### src/rtl/csa_tree_pipe_if.sv
// Handshake bundle for csa_tree_pipe: operand side (flush/in_valid/in_ready/pp) and result side.
// CSA_FINAL_ADD_EN adds the product vector to the result side.
interface csa_tree_pipe_if #(
    parameter int W   = 48,
    parameter int NPP = 13
);
    logic             flush;
    logic             in_valid;
    logic             in_ready;
    logic [NPP*W-1:0] pp;
    logic             out_valid;
    logic             out_ready;
    logic [W-1:0]     sum;
    logic [W-1:0]     carry;
`ifdef CSA_FINAL_ADD_EN
    logic [W-1:0]     product;

    modport master (output flush, in_valid, pp, out_ready,
                    input  in_ready, out_valid, sum, carry, product);
    modport slave  (input  flush, in_valid, pp, out_ready,
                    output in_ready, out_valid, sum, carry, product);
`else
    modport master (output flush, in_valid, pp, out_ready,
                    input  in_ready, out_valid, sum, carry);
    modport slave  (input  flush, in_valid, pp, out_ready,
                    output in_ready, out_valid, sum, carry);
`endif
endinterface

### src/rtl/csa_tree_pipe.sv
// Pipelined word-wide 3:2 carry-save tree: NPP rows of W bits -> sum/carry with sum+carry == SUM(pp) mod 2^W.
// Optional CSA_FINAL_ADD_EN appends a register stage holding the carry-propagate result in product.
module csa_tree_pipe #(
    parameter int W             = 48,
    parameter int NPP           = 13,
    parameter int LVL_PER_STAGE = 2
) (
    input logic           clk,
    input logic           rst,
    csa_tree_pipe_if.slave bus
);

    function automatic int rows_at(input int l);
        int r;
        r = NPP;
        for (int k = 0; k < l; k++) r = r - r / 3;
        return r;
    endfunction

    function automatic int num_levels();
        int r;
        int n;
        r = NPP;
        n = 0;
        while (r > 2) begin
            r = r - r / 3;
            n++;
        end
        return n;
    endfunction

    function automatic int stage_end(input int s, input int nl, input int lps);
        int e;
        e = (s + 1) * lps;
        return (e > nl) ? nl : e;
    endfunction

    // Bit offset of level l's output rows inside the flat lv_out bus.
    function automatic int lout_off(input int l);
        int o;
        o = 0;
        for (int k = 0; k < l; k++) o += rows_at(k + 1);
        return o * W;
    endfunction

    function automatic int st_off(input int s, input int nl, input int lps);
        int o;
        o = 0;
        for (int k = 0; k < s; k++) o += rows_at(stage_end(k, nl, lps));
        return o * W;
    endfunction

    localparam int L_RAW     = num_levels();
    localparam int L         = (L_RAW < 1) ? 1 : L_RAW;
    localparam int LPS       = (LVL_PER_STAGE < 1) ? 1 : LVL_PER_STAGE;
    localparam int S         = (L + LPS - 1) / LPS;
`ifdef CSA_FINAL_ADD_EN
    localparam int NS        = S + 1;
`else
    localparam int NS        = S;
`endif
    localparam int LOUT_BITS = lout_off(L);
    localparam int ST_BITS   = (S > 1) ? st_off(S - 1, L, LPS) : W;
    localparam int FO        = lout_off(L - 1);

    if (NPP < 3 || W < 2 || LVL_PER_STAGE < 1) begin : g_bad_param
        $error("csa_tree_pipe: need NPP>=3, W>=2, LVL_PER_STAGE>=1");
    end

    wire  [LOUT_BITS-1:0] lv_out;
    wire  [ST_BITS-1:0]   st_d;
    wire  [ST_BITS-1:0]   st_m;
    logic [ST_BITS-1:0]   st_q;
    logic [W-1:0]         fin_sum;
    logic [W-1:0]         fin_carry;

    logic [NS-1:0] v_q;
    logic [NS-1:0] rdy;
    logic [NS-1:0] ld;
    logic [NS:0]   vchain;

    // Each level: triples from row 0 become (sum, carry<<1) pairs; leftover rows follow unchanged.
    for (genvar l = 0; l < L; l++) begin : g_lvl
        localparam int RI = rows_at(l);
        localparam int NT = RI / 3;
        localparam int NL = RI % 3;
        localparam int OO = lout_off(l);
        logic [RI*W-1:0] din;

        if (l == 0) begin : g_src_pp
            assign din = bus.pp;
        end else if (l % LPS == 0) begin : g_src_reg
            assign din = st_q[st_off(l / LPS - 1, L, LPS) +: RI*W];
        end else begin : g_src_comb
            assign din = lv_out[lout_off(l - 1) +: RI*W];
        end

        for (genvar t = 0; t < NT; t++) begin : g_csa
            logic [W-1:0] a, b, c;
            assign a = din[(3*t)*W +: W];
            assign b = din[(3*t+1)*W +: W];
            assign c = din[(3*t+2)*W +: W];
            assign lv_out[OO + (2*t)*W +: W]   = a ^ b ^ c;
            assign lv_out[OO + (2*t+1)*W +: W] = ((a & b) | (a & c) | (b & c)) << 1;
        end

        for (genvar k = 0; k < NL; k++) begin : g_pass
            assign lv_out[OO + (2*NT+k)*W +: W] = din[(3*NT+k)*W +: W];
        end
    end

    if (S > 1) begin : g_mid
        for (genvar s = 0; s < S - 1; s++) begin : g_stg
            localparam int N  = rows_at(stage_end(s, L, LPS)) * W;
            localparam int SO = st_off(s, L, LPS);
            assign st_d[SO +: N] = lv_out[lout_off(stage_end(s, L, LPS) - 1) +: N];
            assign st_m[SO +: N] = {N{ld[s]}};
        end
    end else begin : g_no_mid
        assign st_d = '0;
        assign st_m = '0;
    end

    always_ff @(posedge clk) begin
        st_q <= (st_d & st_m) | (st_q & ~st_m);
    end

    always_ff @(posedge clk or negedge rst) begin
        if (!rst) begin
            fin_sum   <= '0;
            fin_carry <= '0;
        end else if (ld[S-1]) begin
            fin_sum   <= lv_out[FO +: W];
            fin_carry <= lv_out[FO + W +: W];
        end
    end

    // valid/ready: stage s may take new contents when it is empty or every stage after it down to the
    // consumer can move (an empty slot anywhere downstream or out_ready); data loads only when upstream is valid.
    assign vchain = {v_q, bus.in_valid};

    always_comb begin
        logic acc;
        acc = bus.out_ready;
        rdy = '0;
        ld  = '0;
        for (int s = NS - 1; s >= 0; s--) begin
            acc    = acc | ~v_q[s];
            rdy[s] = acc;
            ld[s]  = acc & vchain[s];
        end
    end

    always_ff @(posedge clk or negedge rst) begin
        if (!rst) begin
            v_q <= '0;
        end else if (bus.flush) begin
            v_q <= '0;
        end else begin
            for (int s = 0; s < NS; s++) begin
                if (rdy[s]) v_q[s] <= vchain[s];
            end
        end
    end

    assign bus.in_ready  = ~bus.flush & rdy[0];
    assign bus.out_valid = vchain[NS];

`ifdef CSA_FINAL_ADD_EN
    logic [W-1:0] o_sum, o_carry, o_prod;

    always_ff @(posedge clk or negedge rst) begin
        if (!rst) begin
            o_sum   <= '0;
            o_carry <= '0;
            o_prod  <= '0;
        end else if (ld[S]) begin
            o_sum   <= fin_sum;
            o_carry <= fin_carry;
            o_prod  <= fin_sum + fin_carry;
        end
    end

    assign bus.sum     = o_sum;
    assign bus.carry   = o_carry;
    assign bus.product = o_prod;
`else
    assign bus.sum   = fin_sum;
    assign bus.carry = fin_carry;
`endif

endmodule
### src/flat_wrapper.sv
// flat-port wrapper written by rule: the top's interface ports become plain ports
module csa_tree_pipe_flat 
#(
    parameter int W             = 48,
    parameter int NPP           = 13,
    parameter int LVL_PER_STAGE = 2
)
  (clk, rst, bus_flush, bus_in_valid, bus_pp, bus_out_ready, bus_in_ready, bus_out_valid, bus_sum, bus_carry);
  csa_tree_pipe_if #(.W(W), .NPP(NPP)) bus_i ();
  input logic clk;
  input logic rst;
  input wire logic [$bits(bus_i.flush)-1:0] bus_flush;
  input wire logic [$bits(bus_i.in_valid)-1:0] bus_in_valid;
  input wire logic [$bits(bus_i.pp)-1:0] bus_pp;
  input wire logic [$bits(bus_i.out_ready)-1:0] bus_out_ready;
  output wire logic [$bits(bus_i.in_ready)-1:0] bus_in_ready;
  output wire logic [$bits(bus_i.out_valid)-1:0] bus_out_valid;
  output wire logic [$bits(bus_i.sum)-1:0] bus_sum;
  output wire logic [$bits(bus_i.carry)-1:0] bus_carry;
  assign bus_i.flush = bus_flush;
  assign bus_i.in_valid = bus_in_valid;
  assign bus_i.pp = bus_pp;
  assign bus_i.out_ready = bus_out_ready;
  assign bus_in_ready = bus_i.in_ready;
  assign bus_out_valid = bus_i.out_valid;
  assign bus_sum = bus_i.sum;
  assign bus_carry = bus_i.carry;
  csa_tree_pipe #(.W(W), .NPP(NPP), .LVL_PER_STAGE(LVL_PER_STAGE)) u_core (.clk(clk), .rst(rst), .bus(bus_i));
endmodule
### config.mk
export PLATFORM = asap7
export DESIGN_NAME = csa_tree_pipe_flat
export DESIGN_NICKNAME = d
export VERILOG_FILES = /design/src/rtl/csa_tree_pipe_if.sv /design/src/rtl/csa_tree_pipe.sv /design/src/flat_wrapper.sv
export SDC_FILE = /design/constraint.sdc
export NUM_CORES = 2
export LEC_CHECK = 0
export BUFFER_PORTS_ARGS = -buffer_cell BUFx2_ASAP7_75t_R
export CAP_MARGIN = 20
export CORE_MARGIN = 1.2
export CORE_UTILIZATION = 29
export CORNER = BC
export CTS_BUF_LIST = BUFx4_ASAP7_75t_R
export CTS_CLUSTER_SIZE = 25
export DETAILED_ROUTE_END_ITERATION = 10
export PLACE_DENSITY_LB_ADDON = 0.2
export SYNTH_ARGS = -nofsm -noshare
export SYNTH_HDL_FRONTEND = slang
export SYNTH_SLANG_ARGS = --single-unit
### constraint.sdc
# times in ps, capacitances in fF
create_clock -name clk -period 500 [get_ports clk]
set_clock_uncertainty 20 [all_clocks]
set_input_delay 75 -clock clk [delete_from_list [all_inputs] [get_ports clk]]
set_output_delay 75 -clock clk [all_outputs]
set_load 3 [all_outputs]
==> implementation parameters <==
Parameter                              Value

Clock network
  Reg clk slew, reported paths    ~14 ps
  TritonCTS Sinks    530
  Clock tree root buffer cell    BUFx4
  Number of H-tree levels    3
  Total clock buffers created by CTS    96
  Post-CTS Setup Inserts    0
  Number of gates resized after cts    0
  Clock tree from TritonCTS    done
  Post-CTS Hold Buffers    57
  Clock insertion delay at the later pin of the skew report    a little under 90 ps
  Clock Path Buffers    3

Placed design
  Total cell area at the placement stage    roughly 460 um^2
  Routability-driven placement congestion ratio    0.622
  Total half-perimeter wirelength after legalization and detailed placement    ~8700 um
  Number of buffer cells added on primary ports    725

STA
  Final critical-path required period    around 350 ps
  Achievable Freq    ~2.9 GHz
  Finish-stage setup viols    0
  Setup TNS Final    0 ps
  Max_slew headroom    between 9 and 10%
  Final period util    between 60% and 70%
  Number of pins exceeding their max-slew limit in the final report    0
  Pin slew with the least headroom to its limit    289 ps
  Unrepaired setup endpoints after global routing    no
  Post-route worst hold slack    about 11 ps
  Final number of hold-violating endpoints    0

Layout
  Most frequent standard cell in the layout excluding fill and tap cells    BUFx2
  Fillers    ~6700
  Total inserted antenna cells    0
  Post-route cell area    around 480 um^2
  Layout Utilization    around a third
  Fraction of final layout cells with drive strength greater than 1    33.2%
  Most frequent cells in the layout    BUFx2 (781), FAx1 (513), INVx1 (469)
  Area Overhead vs Synth    20.0%
  Final #Nets    ~4800

Worst setup path
  Max stage delay cell, worst path    DFFASRHQNx1
  Required time of the critical path    just over 400 ps
  Reg2reg start    u_core.v_q[0]
  WP data arrival    255 ps
  Worst stage delay on the critical path    52 ps
  Crit path max fanout    between 70 and 80
  Origin of the worst setup path    u_core.v_q[1]
  Setup Crit Path Kind    reg -> out
  Kind of cell adding the most delay to the critical path    simple AND/OR/NAND/NOR gates
  Startpoint type of the worst setup path    flip-flop
  Chain of cells forming the critical path    OR4x2 > BUFx6f > AND2x2 > BUFx2
  Critical path capture point type    output pin
  Buffers & Inverters on Critical Path    2

Status
  Run status    complete, no violations

Yosys
  Seq/Total Area, Yosys    40.5%
  Flip-flop and latch count after synthesis    530
  Most area-hungry cell type in the Yosys netlist    DFFHQNx1
  Summed instance area of the synthesized netlist    just over 400 um^2
  Leading post-synthesis cells by cell area    DFFHQNx1 (31%), FAx1 (26%), DFFASRHQNx1 (9.2%), AND3x1 (5.3%), AO21x1 (5.1%)
  Count of unique library cells instantiated by Yosys    26
  Number of cells produced by synthesis    2740
  Mean area per synthesized cell    between 0.1 and 0.15 um^2
  Yosys warning count    1
  Portion of synthesized cell area occupied by the leading cell type    31.3%

Power and ir drop
  Power per standard cell area    14700 mW/mm^2
  Pleak    around 280 nW
  Maximum VDD drop    approximately 0.0048 V
  Overall power after layout    between 7 and 8 mW

Drt
  First-pass iteration count of the detailed router    4
  WL per Instance    roughly 2.7 um
  Overall via count from detail_route    26200
  Routed Antenna Nets    0
  Post-route DRC violation count    0
  Initial DRC count    between 600 and 700
  Post-Route WL    roughly 11000 um
  Via density per instance    about 6.5

Die
  Core region area    approximately 0.0014 mm^2
  Number of cell rows    ~140
  Initial Utilization    between 20% and 30%
  Die area    between 0.0015 and 0.002 mm^2
  Number of placed I/O pins    around 730
  Die span in y    39.7 um
  Chip width    ~40 um

Global routing
  Aggregate global-route resource usage    under 10%
  Global-route wire length before repair    16000 um
  Largest net degree at the start of global routing    between 90 and 100
  Final global-route overflow total    0
  Via count of the first global-routing pass    about 26000

Run
  Max cap viols    0

Hold path
  Type of the tightest min-delay check    in -> async
==> final timing paths <==
path	end	slack, ps	cells after the start
setup / recovery	bus_in_ready	150	4
hold / removal	u_core.bus.carry[33]	11	3
setup reg to reg	u_core.st_q[307]	186	4
hold reg to reg	u_core.st_q[241]	19	1
max in group asynchronous	u_core.bus.carry[9]	360	4
min in group clk	u_core.st_q[8]	15	4
==> worst reg2reg max path, delay by kind of cell, from the launching register on <==
kind	cells	stage delay (ps)
and+or+nand+nor	2	171
DFF	1	51
buffers and inverters	1	40
AOI/OAI and AO/OA	1	21
==> layout make-up <==
cell class | count | area [um^2] | share of cell area, %
Timing Repair Buffer | 825 | 61.3 | 12.7
Clock buffer | 159 | 16.2 | 3.35
Tie cell | 99 | 4.33 | 0.895
Tap cell | 343 | 10.0 | 2.07
Clock inverter | 16 | 1.01 | 0.208
Multi-Input combinational cell | 1598 | 207 | 42.9
Sequential cell | 530 | 163 | 33.7
Inverter | 467 | 20.4 | 4.23
==> report_power, final <==
group | switching [mW] | internal (mW) | leakage [nW] | total, mW
logic | 1.62 | 1.42 | 193 | 3.04
clock network | 0.622 | 0.758 | 12.7 | 1.38
registers | 0.276 | 2.43 | 77.6 | 2.71
==> through the flow <==
step,std cells,setup WS [ps]
6_report,4037,150
5_1_grt,4037,127
4_1_cts,4037,133
3_5_place_dp,3805,163
3_3_place_gp,3805,163
2_1_floorplan,2837,219
==> cells by family after synthesis <==
kind of cell             after synthesis  share of synthesized area [%]
other                                  2                         0.0217
flip-flops                           530                           40.5
XOR/XNOR                              25                          0.995
AO/OA/AOI/OAI                        524                           12.8
AND/OR/NAND/NOR                      536                           11.7
buffers and inverters                610                           8.10
adder cells (fa/ha/maj)              513                           26.0
==> per-layer routing <==
metal / share of wire [%] / up-vias / global-route usage, % / wire [um]
M1: - / 9097 / - / -
M2: 38 / 15000 / 18.9 / 4130
M3: 46 / 1644 / 15.7 / 4950
M4: 11 / 450 / 3.48 / 1190
M5: 5.4 / 2 / 3.00 / 583
M6: 0 / 0 / 0 / 0
M7: 0 / - / 0 / 0
==> flip-flops by register name (all words and copies together), names as in the netlist <==
name,count
u_core.bus.sum,48
u_core.bus.carry,47
u_core.st_q,432
u_core.v_q,3
==> synth_stat cells (all sizes together) <==
cell type,number
AOI21,95
NOR2,124
OR4,1
NAND2,153
XOR2,6
XNOR2,19
OR3,3
TIEHI,1
AND2,8
AND3,246
TIELO,1
DFFHQN,432
FA,513
DFFASRHQN,98
BUF,143
AO21,276
OAI21,2
OA21,151
OR2,1
INV,467
Power figures use the tool's default switching activity.
